## config.mk

```make
export PLATFORM = ihp-sg13g2
export DESIGN_NAME = mcpu_imem_loader_flat
export DESIGN_NICKNAME = d
export VERILOG_FILES = /design/src/rtl/mcpu_imem_loader_pkg.sv /design/src/rtl/mcpu_imem_loader_if.sv /design/src/rtl/mcpu_imem_loader_ram.sv /design/src/rtl/mcpu_imem_loader.sv /design/src/flat_wrapper.sv
export SDC_FILE = /design/constraint.sdc
export NUM_CORES = 2
export LEC_CHECK = 0
export BUFFER_PORTS_ARGS = -buffer_cell sg13g2_buf_2
export CAP_MARGIN = 20
export CORE_MARGIN = 20
export CORE_UTILIZATION = 45
export CTS_BUF_LIST = sg13g2_buf_8
export CTS_CLUSTER_SIZE = 8
export DETAILED_ROUTE_END_ITERATION = 16
export GPL_TIMING_DRIVEN = 1
export PLACE_DENSITY_LB_ADDON = 0.05
export REMOVE_ABC_BUFFERS = 1
export SYNTH_ARGS = -nofsm -noshare
export SYNTH_HDL_FRONTEND = slang
export SYNTH_HIERARCHICAL = 1
export SYNTH_SLANG_ARGS = --single-unit
```

## constraint.sdc

```tcl
create_clock -name clk -period 1.69 [get_ports clk]
set_clock_uncertainty 0.1 [all_clocks]
set_input_delay 0.0845 -clock clk [delete_from_list [all_inputs] [get_ports clk]]
set_output_delay 0.0845 -clock clk [all_outputs]
set_load 0.02 [all_outputs]
```

## src/rtl/mcpu_imem_loader_pkg.sv

```systemverilog
// Shared definitions for the MCPU instruction-memory loader: FSM state encodings
// and the halt opcode fed to the core when the PC is outside the loaded program.
package mcpu_imem_loader_pkg;

  typedef enum logic [1:0] {
    ST_IDLE = 2'd0,
    ST_LOAD = 2'd1,
    ST_RUN  = 2'd2,
    ST_ERR  = 2'd3
  } imem_state_e;

  // MOV PC<-PC: the core spins in place on this opcode.
  localparam logic [7:0] MCPU_HALT_OPCODE = 8'h00;

endpackage

```

## src/rtl/mcpu_imem_loader_if.sv

```systemverilog
// Byte-stream program load channel (valid/ready with last-byte marker).
interface mcpu_imem_loader_if;
  logic       in_valid;
  logic [7:0] in_data;
  logic       in_last;
  logic       in_ready;

  modport master (output in_valid, in_data, in_last, input in_ready);
  modport slave  (input in_valid, in_data, in_last, output in_ready);
endinterface

```

## src/rtl/mcpu_imem_loader_ram.sv

```systemverilog
// Byte-wide instruction RAM: one synchronous write port, one asynchronous read port.
// Contents are intentionally not reset.
module mcpu_imem_ram #(
  parameter int ADDR_WIDTH = 8
) (
  input  logic                  clk,
  input  logic                  we,
  input  logic [ADDR_WIDTH-1:0] waddr,
  input  logic [7:0]            wdata,
  input  logic [ADDR_WIDTH-1:0] raddr,
  output logic [7:0]            rdata
);
  localparam int DEPTH = 2**ADDR_WIDTH;

  logic [7:0] mem [DEPTH];

  always_ff @(posedge clk) begin
    if (we) mem[waddr] <= wdata;
  end

  assign rdata = mem[raddr];

endmodule

```

## src/rtl/mcpu_imem_loader.sv

```systemverilog
// Instruction-memory stage for the MCPU core: loads a program from a byte stream,
// holds the core in reset while loading and serves irom_in from cnt_pc in RUN.
// Optional MCPU_IMEM_CHECKSUM_EN adds load_sum, the mod-256 sum of accepted bytes.
module mcpu_imem_loader
  import mcpu_imem_loader_pkg::*;
#(
  parameter int DATA_WIDTH = 32,
  parameter int ADDR_WIDTH = 8
) (
  input  logic                  clk,
  input  logic                  reset,
  input  logic                  load_start,
  mcpu_imem_loader_if.slave     strm,
  input  logic [DATA_WIDTH-1:0] cnt_pc,
  output logic [7:0]            irom_in,
  output logic                  core_reset,
  output logic                  loading,
  output logic                  load_done,
  output logic [ADDR_WIDTH:0]   load_count,
  output logic                  err_ovf
`ifdef MCPU_IMEM_CHECKSUM_EN
  ,
  output logic [7:0]            load_sum
`endif
);

  localparam logic [ADDR_WIDTH:0] DEPTH = {1'b1, {ADDR_WIDTH{1'b0}}};

  imem_state_e           state, state_n;
  logic [ADDR_WIDTH:0]   wptr;
  logic                  full, acc;
  logic [7:0]            rdata;

  assign full          = (wptr == DEPTH);
  assign strm.in_ready = (state == ST_LOAD) & ~load_start & ~full;
  assign acc           = strm.in_valid & strm.in_ready;

  always_comb begin
    state_n = state;
    if (load_start) begin
      state_n = ST_LOAD;
    end else if (state == ST_LOAD) begin
      if (acc && strm.in_last) state_n = ST_RUN;
      else if (full)           state_n = ST_ERR;
    end
  end

  // wptr doubles as load_count: both restart together and advance on every accept.
  always_ff @(posedge clk or posedge reset) begin
    if (reset) begin
      state      <= ST_IDLE;
      core_reset <= 1'b1;
      load_done  <= 1'b0;
      err_ovf    <= 1'b0;
      wptr       <= '0;
    end else begin
      state      <= state_n;
      core_reset <= (state_n != ST_RUN);
      load_done  <= (state == ST_LOAD) && (state_n == ST_RUN);
      err_ovf    <= ~load_start & (err_ovf | ((state == ST_LOAD) && (state_n == ST_ERR)));
      if (load_start) wptr <= '0;
      else if (acc)   wptr <= wptr + 1'b1;
    end
  end

`ifdef MCPU_IMEM_CHECKSUM_EN
  logic [7:0] sum_q;
  always_ff @(posedge clk or posedge reset) begin
    if (reset)           sum_q <= '0;
    else if (load_start) sum_q <= '0;
    else if (acc)        sum_q <= sum_q + strm.in_data;
  end
  assign load_sum = sum_q;
`endif

  mcpu_imem_ram #(.ADDR_WIDTH(ADDR_WIDTH)) u_ram (
    .clk   (clk),
    .we    (acc),
    .waddr (wptr[ADDR_WIDTH-1:0]),
    .wdata (strm.in_data),
    .raddr (cnt_pc[ADDR_WIDTH-1:0]),
    .rdata (rdata)
  );

  assign loading    = (state == ST_LOAD);
  assign load_count = wptr;

  // Full-width compare so a PC beyond the program never aliases onto low RAM.
  assign irom_in = ((state == ST_RUN) && (cnt_pc < DATA_WIDTH'(wptr))) ? rdata
                                                                       : MCPU_HALT_OPCODE;

endmodule

```

## src/flat_wrapper.sv

```systemverilog
// flat-port wrapper written by rule: the top's interface ports become plain ports
module mcpu_imem_loader_flat import mcpu_imem_loader_pkg::*;
#(
  parameter int DATA_WIDTH = 32,
  parameter int ADDR_WIDTH = 8
)
  (clk, reset, load_start, cnt_pc, irom_in, core_reset, loading, load_done, load_count, err_ovf, strm_in_valid, strm_in_data, strm_in_last, strm_in_ready);
  mcpu_imem_loader_if strm_i ();
  input  logic clk;
  input  logic reset;
  input  logic load_start;
  input  logic [DATA_WIDTH-1:0] cnt_pc;
  output logic [7:0] irom_in;
  output logic core_reset;
  output logic loading;
  output logic load_done;
  output logic [ADDR_WIDTH:0] load_count;
  output logic err_ovf;
  input wire logic [$bits(strm_i.in_valid)-1:0] strm_in_valid;
  input wire logic [$bits(strm_i.in_data)-1:0] strm_in_data;
  input wire logic [$bits(strm_i.in_last)-1:0] strm_in_last;
  output wire logic [$bits(strm_i.in_ready)-1:0] strm_in_ready;
  assign strm_i.in_valid = strm_in_valid;
  assign strm_i.in_data = strm_in_data;
  assign strm_i.in_last = strm_in_last;
  assign strm_in_ready = strm_i.in_ready;
  mcpu_imem_loader #(.DATA_WIDTH(DATA_WIDTH), .ADDR_WIDTH(ADDR_WIDTH)) u_core (.clk(clk), .reset(reset), .load_start(load_start), .strm(strm_i), .cnt_pc(cnt_pc), .irom_in(irom_in), .core_reset(core_reset), .loading(loading), .load_done(load_done), .load_count(load_count), .err_ovf(err_ovf));
endmodule
```

==> metrics.yaml <==
violations: "max-fanout violations, negative setup slack"
viasPerCell: 5.86
max-cap-violations: 0
die_h_um: 673
die_area_um2: 453000
cts_buffer_depth: 4
tritoncts: "built"
hold_viol_final: 0
die_w_um: 673
worstReg2RegStart: "u_core/load_count[8]"
drive_gt1_share_pct: 16.4
io_pins: 67
rrSetupSlack_ns: -0.21
vias: 62100
whs_ns: 0.190
ys.flop_type: "dfrbpq_1"
route.detailed.drc: 0
hpwl_um: 332000
path_class: "primary input to output port"
startpoint_type: "primary input"
power.leakage_nw: 12400
rows: 166
coreArea_um2: 397000
pre_cts_slack_ns: -1.73
path_clk_slew_ns: 0.03
avgSynthCellArea_um2: 28.1
clk_latency_ns: 0.54
drtPass1Iterations: 5
post-route-min-period_ns: 2.82
yosysSeqAreaShare_pct: 56.0
tap_cells: 0
mostFrequentLayoutCells: "mux2_1 (2111), dfrbpq_1 (2053), tiehi (2048), buf_1 (1504), buf_8 (840)"
setup_tns_ns: -204.97
cts-root-buf: "buf_8"
finalSetupViolations: 1986
ir_drop_mv: 15.2
syn2layout_area_growth_pct: 24.2
fin_ws_ns: -1.13
finalMaxSlewViolations: 0
r2r_cells: 14
post_dp_cell_area_um2: 211000
max_freq_ghz: 0.354
cts_sinks: 2062
r2r-end: "u_core/u_ram/mem[39][6]"
hold_path_depth: 4
worstSetupEndpointType: "output port"
synth_warnings: 5
syn_inst: 6429
final_common_cell: "mux2_1"
status: "finished with violations"
drv_fanout: 1
grt_pass1_vias: 68300
ys_types: 39
synth_area_um2: 180000
finalNetCount: 10600
design_area_um2: 224000
grt_max_degree: 17
grt.total_usage_pct: 12.1
yosys_register_bits: 2062
path_max_fanout: 8
cts-htree-levels: 6
critical_path_required_ns: 1.51
antenna_found_initial: 10
portBuffers: 66
wire_per_inst_um: 41.1
cp_data_arrival_time_ns: 2.64
grt_pass1_wl_um: 608000
fin_crit_sh_pct: 167
ant_nets: 0
rsz0062_at_grt: "true"
min_to: "u_core/state[0]"
worstHoldStart: "strm_in_last"
power_density_nw_per_um2: 445
gp_congestion: 0.507
holdCritPathClass: "primary input to flop"
drt_iter0_markers: 2864
slew_headroom_pct: 80.0
grt-ovfl-total: 0
worst_pin_slew_ns: 0.502
fillers: 19900
wl_um: 436000
start_util_pct: 45.4
cts_buffers: 339
## critical path, stage by stage
cell	delay (ns)
buf_2	0.14
buf_2	0.14
buf_1	0.33
buf_1	0.29
a221oi_1	0.13
o21ai_1	0.13
nand4_1	0.16
nor4_2	0.45
buf_8	0.19
nor3_2	0.03
a22oi_1	0.16
nand2_2	0.09
nor2_2	0.14
buf_8	0.12
## where the power goes
part	switching [W]	internal (W)	total (W)
Combinational	0.00277	0.00254	0.00532
Sequential	0.0000885	0.0663	0.0664
Clock	0.0130	0.0151	0.0280
Total	0.0158	0.0839	0.0998
## worst max path at each step
stage               slack, ns                  endpoint                startpoint  cells after the start
detailed placement      -1.73                irom_in[6]                 cnt_pc[2]                     16
CTS                     -1.09                irom_in[0]  u_core/u_ram/mem[177][0]                     11
global route            -1.29                irom_in[0]  u_core/u_ram/mem[169][0]                     11
global placement        -1.76                irom_in[6]                 cnt_pc[2]                     16
finish                  -1.13                irom_in[0]                 cnt_pc[4]                     14
floorplan               -0.82  u_core/u_ram/mem[123][0]      u_core/load_count[5]                      9
## per-layer routing
metal / vias to the layer above / wire length [um] / GRT usage (%)
Metal2: 29200 / 219000 / 27.1
Metal5: - / 399 / 0.0428
Metal1: 32100 / - / -
Metal3: 796 / 208000 / 21.3
Metal4: 14 / 8580 / 0.401
## final cells by class
cell class / count / area (um^2) / share of cell area (%)
clock inverters: 1 / 7.26 / 0.00324
inverters: 21 / 122 / 0.0543
repair buffers: 2562 / 31500 / 14.1
flip-flops and latches: 2062 / 101000 / 45.1
diodes: 3 / 16.3 / 0.00729
multi-input cells: 3561 / 68300 / 30.5
clock buffers: 345 / 8140 / 3.63
tie cells: 2048 / 14900 / 6.64
## stage by stage
step / instances / util (%) / total power [W]
CTS: 10600 / 56.1 / 0.0998
global placement: 10200 / 53.2 / 0.0722
floorplan: 7692 / - / 0.0692
finish: 10600 / 56.4 / 0.0998
detailed placement: 10200 / 53.2 / 0.0722
global route: 10600 / 56.4 / 0.102
## registers in the layout, indices dropped and copies added (netlist names)
name and count:
u_core/core_reset 1, u_core/err_ovf 1, u_core/load_count 9, u_core/load_done 1, u_core/state 2, u_core/u_ram/mem 2048
## synthesized netlist by cell type, types with 5 or more instances
| master | n | area [um^2] |
|---|---|---|
| nor2_1 | 271 | 1970 |
| nor4_2 | 5 | 109 |
| buf_1 | 254 | 1840 |
| nand2_2 | 21 | 229 |
| xnor2_1 | 5 | 72.6 |
| o21ai_1 | 54 | 490 |
| nor3_1 | 33 | 299 |
| nor2b_1 | 26 | 236 |
| nand3b_1 | 7 | 88.9 |
| a221oi_1 | 31 | 450 |
| a21oi_1 | 43 | 390 |
| nor4_1 | 18 | 196 |
| nand3_1 | 47 | 426 |
| a22oi_1 | 96 | 1040 |
| nand2_1 | 121 | 878 |
| nand2b_1 | 52 | 472 |
| buf_4 | 310 | 4500 |
| and2_1 | 22 | 200 |
| mux2_1 | 2115 | 38400 |
| and3_1 | 5 | 63.5 |
| or2_1 | 8 | 72.6 |
| buf_8 | 105 | 2480 |
| a21o_1 | 6 | 76.2 |
| nand4_1 | 14 | 152 |
| dfrbpq_1 | 2062 | 101000 |
| and4_1 | 5 | 72.6 |
| buf_16 | 60 | 2720 |
| inv_1 | 19 | 103 |
| buf_2 | 55 | 499 |
| mux4_1 | 540 | 20600 |
## repair_timing
action                                  CTS  global route
setup buffers                            47            30
setup endpoints to repair              2061          2066
hold buffers                             15             0
gates resized for setup                 414           195
pin swaps                               155           115
endpoints found under the hold margin   414             0
## logic make-up after synthesis
logic type | after synthesis | share of synthesized area (%)
XOR/XNOR | 9 | 0.0724
buffers and inverters | 805 | 6.74
multiplexers | 2655 | 32.7
AO/OA/AOI/OAI | 230 | 1.36
other | 1 | 0.00402
flip-flops | 2062 | 56.0
AND/OR/NAND/NOR | 667 | 3.12
Note: power is estimated with default switching activity, not from simulation.
